<file path="src/rtl/nonogram_pkg.sv">
// Shared constants, parser state encoding and byte classification for the
// board stream parser.
package nonogram_pkg;

  localparam logic [7:0] TOK_LINE   = 8'hFE;
  localparam logic [7:0] TOK_END    = 8'hFF;
  localparam logic [7:0] DATA_LIMIT = 8'h20;
  localparam int         CELL_W     = 12;
  localparam int         DATA_W     = CELL_W + 1;

  typedef enum logic [2:0] {
    IDLE,
    LHI,
    LLO,
    TOK,
    WLO,
    CSUM,
    ERR
  } parser_state_t;

  // A high byte below 0x20 carries the upper five bits of a 13-bit word.
  function automatic logic is_data(input logic [7:0] b);
    return b < DATA_LIMIT;
  endfunction

endpackage

</file>
<file path="src/rtl/board_stream_parser_if.sv">
// Byte-stream input and BRAM write bus of the board stream parser.
// master: the parser (consumes bytes, drives writes); slave: the surroundings.
interface board_stream_parser_if #(
  parameter int ADDR_W = 13,
  parameter int DATA_W = 13
) ();
  logic              axiiv;
  logic [7:0]        axiid;
  logic              wr_en;
  logic [ADDR_W-1:0] wr_addr;
  logic [DATA_W-1:0] wr_data;
  logic              line_start;

  modport master (
    input  axiiv, axiid,
    output wr_en, wr_addr, wr_data, line_start
  );

  modport slave (
    output axiiv, axiid,
    input  wr_en, wr_addr, wr_data, line_start
  );
endinterface

</file>
<file path="src/rtl/board_stream_parser.sv">
// Board stream parser: turns the received byte stream of one puzzle board into
// sequential 13-bit BRAM words (line headers and cell assignments).
// Optional macro BOARD_CHECKSUM_EN: expect an XOR checksum byte after 0xFF.
module board_stream_parser #(
  parameter int DATA_W = nonogram_pkg::DATA_W,
  parameter int DEPTH  = 8192,
  parameter int ADDR_W = $clog2(DEPTH)
) (
  input  logic                 clk,
  input  logic                 rst_n,
  board_stream_parser_if.master bus,
  output logic                 board_done,
  output logic [ADDR_W:0]      word_count,
  output logic                 err
);
  import nonogram_pkg::*;

  localparam logic [ADDR_W:0] DEPTH_LIMIT = (ADDR_W + 1)'(DEPTH);

  parser_state_t     state_reg, state_next;
  logic [4:0]        hi_reg, hi_next;
  logic [ADDR_W:0]   word_count_reg, word_count_next;
  logic              wr_en_reg, wr_en_next;
  logic [ADDR_W-1:0] wr_addr_reg, wr_addr_next;
  logic [DATA_W-1:0] wr_data_reg, wr_data_next;
  logic              line_start_reg, line_start_next;
  logic              board_done_reg, board_done_next;
  logic              err_reg, err_next;
`ifdef BOARD_CHECKSUM_EN
  logic [7:0]        csum_reg, csum_next;
`endif

  assign bus.wr_en      = wr_en_reg;
  assign bus.wr_addr    = wr_addr_reg;
  assign bus.wr_data    = wr_data_reg;
  assign bus.line_start = line_start_reg;
  assign board_done     = board_done_reg;
  assign word_count     = word_count_reg;
  assign err            = err_reg;

  // State and datapath registers; reset drops back to IDLE with quiet outputs.
  always_ff @(posedge clk or negedge rst_n) begin
    if (!rst_n) begin
      state_reg      <= IDLE;
      hi_reg         <= '0;
      word_count_reg <= '0;
      wr_en_reg      <= 1'b0;
      wr_addr_reg    <= '0;
      wr_data_reg    <= '0;
      line_start_reg <= 1'b0;
      board_done_reg <= 1'b0;
      err_reg        <= 1'b0;
`ifdef BOARD_CHECKSUM_EN
      csum_reg       <= '0;
`endif
    end else begin
      state_reg      <= state_next;
      hi_reg         <= hi_next;
      word_count_reg <= word_count_next;
      wr_en_reg      <= wr_en_next;
      wr_addr_reg    <= wr_addr_next;
      wr_data_reg    <= wr_data_next;
      line_start_reg <= line_start_next;
      board_done_reg <= board_done_next;
      err_reg        <= err_next;
`ifdef BOARD_CHECKSUM_EN
      csum_reg       <= csum_next;
`endif
    end
  end

  // Next-state decode; every transition happens only on a valid byte.
  always_comb begin
    state_next      = state_reg;
    hi_next         = hi_reg;
    word_count_next = word_count_reg;
    wr_en_next      = 1'b0;
    wr_addr_next    = wr_addr_reg;
    wr_data_next    = wr_data_reg;
    line_start_next = 1'b0;
    board_done_next = 1'b0;
    err_next        = err_reg;
`ifdef BOARD_CHECKSUM_EN
    csum_next       = csum_reg;
    if (bus.axiiv && state_reg inside {LHI, LLO, TOK, WLO}) begin
      csum_next = csum_reg ^ bus.axiid;
    end
`endif
    if (bus.axiiv) begin
      case (state_reg)
        IDLE: begin
          if (bus.axiid == TOK_LINE) begin
            state_next      = LHI;
            err_next        = 1'b0;
            word_count_next = '0;
            wr_addr_next    = '0;
`ifdef BOARD_CHECKSUM_EN
            csum_next       = bus.axiid;
`endif
          end
        end
        LHI: begin
          if (is_data(bus.axiid)) begin
            hi_next    = bus.axiid[4:0];
            state_next = LLO;
          end else begin
            err_next   = 1'b1;
            state_next = ERR;
          end
        end
        LLO, WLO: begin
          // A full BRAM turns the would-be write into an error instead.
          if (word_count_reg == DEPTH_LIMIT) begin
            err_next   = 1'b1;
            state_next = ERR;
          end else begin
            wr_en_next      = 1'b1;
            wr_addr_next    = word_count_reg[ADDR_W-1:0];
            wr_data_next    = DATA_W'({hi_reg, bus.axiid});
            line_start_next = (state_reg == LLO);
            word_count_next = word_count_reg + 1'b1;
            state_next      = TOK;
          end
        end
        TOK: begin
          if (bus.axiid == TOK_LINE) begin
            state_next = LHI;
          end else if (bus.axiid == TOK_END) begin
            if (word_count_reg == '0) begin
              err_next   = 1'b1;
              state_next = ERR;
            end else begin
`ifdef BOARD_CHECKSUM_EN
              state_next      = CSUM;
`else
              board_done_next = 1'b1;
              state_next      = IDLE;
`endif
            end
          end else if (is_data(bus.axiid)) begin
            hi_next    = bus.axiid[4:0];
            state_next = WLO;
          end else begin
            err_next   = 1'b1;
            state_next = ERR;
          end
        end
        CSUM: begin
`ifdef BOARD_CHECKSUM_EN
          if (bus.axiid == csum_reg) begin
            board_done_next = 1'b1;
          end else begin
            err_next = 1'b1;
          end
`endif
          state_next = IDLE;
        end
        ERR: begin
          if (bus.axiid == TOK_END) begin
            state_next = IDLE;
          end
        end
        default: state_next = IDLE;
      endcase
    end
  end

endmodule

</file>
<file path="src/flat_wrapper.sv">
// flat-port wrapper written by rule: the top's interface ports become plain ports
module board_stream_parser_flat import nonogram_pkg::*;
#(
  parameter int DATA_W = nonogram_pkg::DATA_W,
  parameter int DEPTH  = 8192,
  parameter int ADDR_W = $clog2(DEPTH)
)
  (clk, rst_n, board_done, word_count, err, bus_axiiv, bus_axiid, bus_wr_en, bus_wr_addr, bus_wr_data, bus_line_start);
  board_stream_parser_if #(.ADDR_W(ADDR_W), .DATA_W(DATA_W)) bus_i ();
  input  logic clk;
  input  logic rst_n;
  output logic board_done;
  output logic [ADDR_W:0] word_count;
  output logic err;
  input wire logic [$bits(bus_i.axiiv)-1:0] bus_axiiv;
  input wire logic [$bits(bus_i.axiid)-1:0] bus_axiid;
  output wire logic [$bits(bus_i.wr_en)-1:0] bus_wr_en;
  output wire logic [$bits(bus_i.wr_addr)-1:0] bus_wr_addr;
  output wire logic [$bits(bus_i.wr_data)-1:0] bus_wr_data;
  output wire logic [$bits(bus_i.line_start)-1:0] bus_line_start;
  assign bus_i.axiiv = bus_axiiv;
  assign bus_i.axiid = bus_axiid;
  assign bus_wr_en = bus_i.wr_en;
  assign bus_wr_addr = bus_i.wr_addr;
  assign bus_wr_data = bus_i.wr_data;
  assign bus_line_start = bus_i.line_start;
  board_stream_parser #(.DATA_W(DATA_W), .DEPTH(DEPTH), .ADDR_W(ADDR_W)) u_core (.clk(clk), .rst_n(rst_n), .bus(bus_i), .board_done(board_done), .word_count(word_count), .err(err));
endmodule
</file>
<file path="config.mk">
export PLATFORM = asap7
export DESIGN_NAME = board_stream_parser_flat
export DESIGN_NICKNAME = d
export VERILOG_FILES = /design/src/rtl/nonogram_pkg.sv /design/src/rtl/board_stream_parser_if.sv /design/src/rtl/board_stream_parser.sv /design/src/flat_wrapper.sv
export SDC_FILE = /design/constraint.sdc
export NUM_CORES = 1
export LEC_CHECK = 0
export BUFFER_PORTS_ARGS = -buffer_cell BUFx3_ASAP7_75t_R
export CORE_ASPECT_RATIO = 1.25
export CORE_MARGIN = 1.2
export CORE_UTILIZATION = 26
export CORNER = TC
export CTS_CLUSTER_SIZE = 28
export DETAILED_ROUTE_END_ITERATION = 12
export GPL_TIMING_DRIVEN = 0
export PLACE_DENSITY_LB_ADDON = 0.25
export SLEW_MARGIN = 20
export SYNTH_ARGS = -nofsm -noshare
export SYNTH_HDL_FRONTEND = slang
export SYNTH_SLANG_ARGS = --single-unit
</file>
<file path="constraint.sdc">
# times in ps, capacitances in fF
create_clock -name clk -period 590 [get_ports clk]
set_input_delay 59 -clock clk [delete_from_list [all_inputs] [get_ports clk]]
set_output_delay 59 -clock clk [all_outputs]
set_load 5 [all_outputs]
</file>
==> reports/results.md <==
| Stage | Quantity | This run |
|:---|:---|:---|
| outcome | Result of the run | complete, no violations |
| cells and area | Number of flip-flops in the largest register | 14 |
| clocking | Total setup buffers inserted after CTS | 0 |
| clocking | TritonCTS Buffers | 5 |
| floorplanning | Floorplan die width | 13.8 µm |
| cells and area | Area growth syn-to-layout | 25.6% |
| cells and area | Fillers | 810 |
| synth | Adder-Cell Fraction of Synth Area | 0 |
| synth | Largest area contributor in the synthesized netlist | DFFASRHQNx1_ASAP7_75t_R |
| clocking | Root buf cell | BUFx4_ASAP7_75t_R |
| power and ir drop | Total Power Consumption | 608 µW |
| sta | Number of max-slew violations in the final report | 0 |
| power and ir drop | Switching power | 264 µW |
| floorplanning | Die Ht | 16.6 µm |
| sta | Number of setup violations in the final report | 0 |
| min path | Class of the most critical hold timing path | input pin to flop |
| cells and area | Antenna fix cells | 0 |
| global route | Number of global-route vias before repair | 2,845 |
| power and ir drop | PwrDens | 11,500 nW/µm² |
| critical path | Launch instance of the worst register-to-register path | u_core.word_count[8] |
| clocking | Resize count post-CTS | 0 |
| clocking | Total clock sinks | 52 |
| drt | Number of iterations in the first detailed-routing pass | 3 |
| drt | Average vias per placed instance | 5.92 |
| synth | Flip-flop and latch count after synthesis | 52 |
| sta | Crit share post-route | 0.559 |
| floorplanning | Initial core utilization | 0.265 |
| global route | Gr ovfl total | 0 |
| sta | Final TNS setup | 0 ps |
| synth | Distinct cell type count after synthesis | 41 |
| clocking | Clock latency of the later-clocked register in the worst-skew pair | 61 ps |
| sta | Post-layout min period | 330 ps |
| clocking | Clock transition at the registers of the reported paths | 28 ps |
| floorplanning | Core box area | 159 µm² |
| cells and area | Flip-flop and latch area | 19.7 µm² |
| drt | Routed Antenna Nets | 0 |
| power and ir drop | Combinational group share of total power | 0.627 |
| cells and area | Non-filler cells, final | 503 |
| synth | Complex-gate fraction of the synthesized area | 0.187 |
| clocking | Maximum number of buffers from clock root to sink | 2 |
| synth | Top cells by count, synth | DFFASRHQNx1_ASAP7_75t_R (52), INVx1_ASAP7_75t_R (52), OA21x2_ASAP7_75t_R (22) |
| drt | Vias | 2,976 |
| sta | Setup Skew | 4.57 ps |
| cells and area | Utilization after layout | 0.333 |
| critical path | Critical path origin | u_core.word_count[8] |
| synth | Synth warn | 1 |
| synth | Xor and xnor area share after synthesis | 0.00761 |
| sta | Relative slew slack | 0.497 |
| sta | Number of endpoints with negative hold slack in the final report | 0 |
| synth | Cell types occupying the most area after synthesis | DFFASRHQNx1_ASAP7_75t_R (47%), INVx1_ASAP7_75t_R (5.4%), OA21x2_ASAP7_75t_R (5.3%), OAI22x1_ASAP7_75t_R (3.8%), AND2x2_ASAP7_75t_R (3.7%) |
| critical path | Nature of the critical path endpoint | flop |
| global route | Overall track demand over capacity in global routing | 0.0506 |
| global route | Pin count of the biggest net entering global routing | 53 |
| synth | Synth Flop Type | DFFASRHQNx1_ASAP7_75t_R |
| cells and area | Post-layout nets | 410 |
| cells and area | Area of the multi-input gates | 17.4 µm² |
| drt | 1st-iter DRT viols | 96 |
| sta | Max Clock Freq | 3030 MHz |
| critical path | CP Launch Type | flop |
| power and ir drop | Worst supply voltage drop on vdd | 1820 µV |
| cells and area | Share of post-route cells with drive strength above 1 | 0.363 |
| critical path | Critical path required time | 633 ps |
| clocking | CTS tree | done |
| synth | Cells after synthesis | 287 |
| place | Count of input and output buffers | 54 |
| critical path | Arrival time of the worst setup path | 373 ps |
| drt | Routed wire length per instance | 1.85 µm |
| synth | Share of the synthesized area in the top cell type | 0.468 |
| drt | Total Wirelength | 930 µm |
| synth | Average size of a mapped cell | 0.147 µm² |
| place | Final Wtd Congestion | 0.521 |
| synth | Post-synthesis simple-gate area fraction | 0.218 |
| sta | Unrepaired setup endpoints after global routing | no |
| synth | Dominant combinational cell family by area after synthesis | simple AND/OR/NAND/NOR gates |
| sta | Transition time at the pin with the least slew margin | 161 ps |
| power and ir drop | Leakage power summed over all cells | 0.0401 µW |
| floorplanning | Count of boundary I/O pins | 55 |
| clocking | Hold Buf Count CTS | 0 |
| synth | Share of the yosys chip area belonging to registers | 0.468 |
| flow run | Max cap viols | 0 |
| critical path | Maximum fanout encountered on the critical timing path | 10 |
| power and ir drop | Cell internal power dissipation | 344 µW |
| place | Number of placed instances, taps included | 496 |
| drt | Remaining design rule violation count | 0 |
| place | Final HPWL from detailed placement | 687 µm |
| floorplanning | Site row count | 52 |
| clocking | Number of levels in the clock H-tree | 2 |
| synth | Post-synth ARST share | 1.00 |
| power and ir drop | Share of power burned in the clock network | 0.093 |
| floorplanning | Floorplan die area | 229 µm² |
| power and ir drop | Fraction of power spent switching nets | 0.435 |
| min path | Beginning of the worst hold path | bus_axiiv |
| synth | Area of the mapped netlist | 42.2 µm² |
| global route | Wire length of the first global-routing pass | 1480 µm |
| power and ir drop | Reg power frac | 0.280 |
| critical path | Critical path start-end classification | flop to flop |
cell families (layout without fill, tap and decap cells):
| group | after synthesis | after routing |
|---|---|---|
| flops | 52 | 52 |
| simple gates | 94 | 94 |
| xor+xnor | 2 | 2 |
| compound gates | 66 | 66 |
| other cells | 1 | 52 |
| buf+inv | 72 | 133 |
layout by cell type, fill, tap and decap left out, drive strengths merged:
| cell | synthesis | layout |
|---|---|---|
| NAND2 | 15 | 15 |
| AOI22 | 1 | 1 |
| AO21 | 10 | 10 |
| AO221 | 2 | 2 |
| AO22 | 1 | 1 |
| NOR2 | 6 | 6 |
| DFFASRHQN | 52 | 52 |
| OA211 | 2 | 2 |
| OAI22 | 11 | 11 |
| AOI21 | 2 | 2 |
| OA21 | 22 | 22 |
| OAI21 | 6 | 6 |
| AO211 | 1 | 1 |
| AND2 | 18 | 18 |
| AND4 | 6 | 6 |
| BUF | 19 | 79 |
| AND5 | 3 | 3 |
| AND3 | 7 | 7 |
| NOR3 | 2 | 2 |
| OR2 | 3 | 3 |
| INV | 53 | 54 |
| NAND3 | 3 | 3 |
| XOR2 | 1 | 1 |
| XNOR2 | 1 | 1 |
| OR3 | 17 | 17 |
| AO32 | 4 | 4 |
| OA22 | 1 | 1 |
| OR4 | 14 | 14 |
| AOI211 | 3 | 3 |
| TIEHI | 1 | 52 |
final cells by class:
| cell class | instances | share of cell area |
|---|---|---|
| Sequential cell | 52 | 0.372 |
| Multi-Input combinational cell | 162 | 0.329 |
| Timing Repair Buffer | 54 | 0.0892 |
| Tap cell | 104 | 0.0573 |
| Buffer | 19 | 0.0496 |
| Inverter | 53 | 0.0446 |
| Tie cell | 52 | 0.0430 |
| Clock buffer | 6 | 0.0135 |
| Clock inverter | 1 | 0.00165 |
critical path, cell delays in order, from the launching register on:
cell and delay [ps]:
DFFASRHQNx1_ASAP7_75t_R 83, AND5x1_ASAP7_75t_R 54, AND4x2_ASAP7_75t_R 46, OA22x2_ASAP7_75t_R 28
BUFx6f_ASAP7_75t_R 21, NOR2x2_ASAP7_75t_R 26, BUFx12f_ASAP7_75t_R 34, AOI22x1_ASAP7_75t_R 15
power by group through the flow:
| stage | combinational [µW] | sequential, µW | clock, µW |
|---|---|---|---|
| 6_report | 381 | 170 | 56.7 |
| 5_1_grt | 399 | 173 | 62.0 |
| 4_1_cts | 385 | 171 | 59.1 |
| 3_5_place_dp | 384 | 174 | 0 |
| 3_3_place_gp | 382 | 174 | 0 |
| 2_1_floorplan | 302 | 171 | 0 |
per-stage QoR:
stage | setup slack (ps) | hold slack [ps] | instance area, µm²
floorplan | 284 | 37.8 | 44.4
global route | 245 | 12.1 | 52.9
CTS | 259 | 13.7 | 52.9
detailed placement | 259 | 57.4 | 52.1
global placement | 258 | 56.7 | 52.1
finish | 260 | 15.2 | 52.9
path summary, 6_finish.rpt:
check	depth (start not counted)	slack, ps	end
max in group asynchronous	1	534	u_core.bus.wr_data[6]
min in group asynchronous	1	17	u_core.bus.wr_addr[5]
min reg2reg	1	55	u_core.bus.wr_addr[11]
max	7	260	u_core.word_count[7]
min	2	15	u_core.board_done
max reg2reg	7	260	u_core.word_count[7]
metal layers:
metal	wire, µm	vias to the layer above	GRT usage
M7	0	-	0
M6	0	0	0
M5	18	0	0.0117
M4	62	28	0.0189
M3	462	137	0.103
M2	386	1677	0.113
M1	-	1134	-
Note: power is estimated with default switching activity, not from simulation.
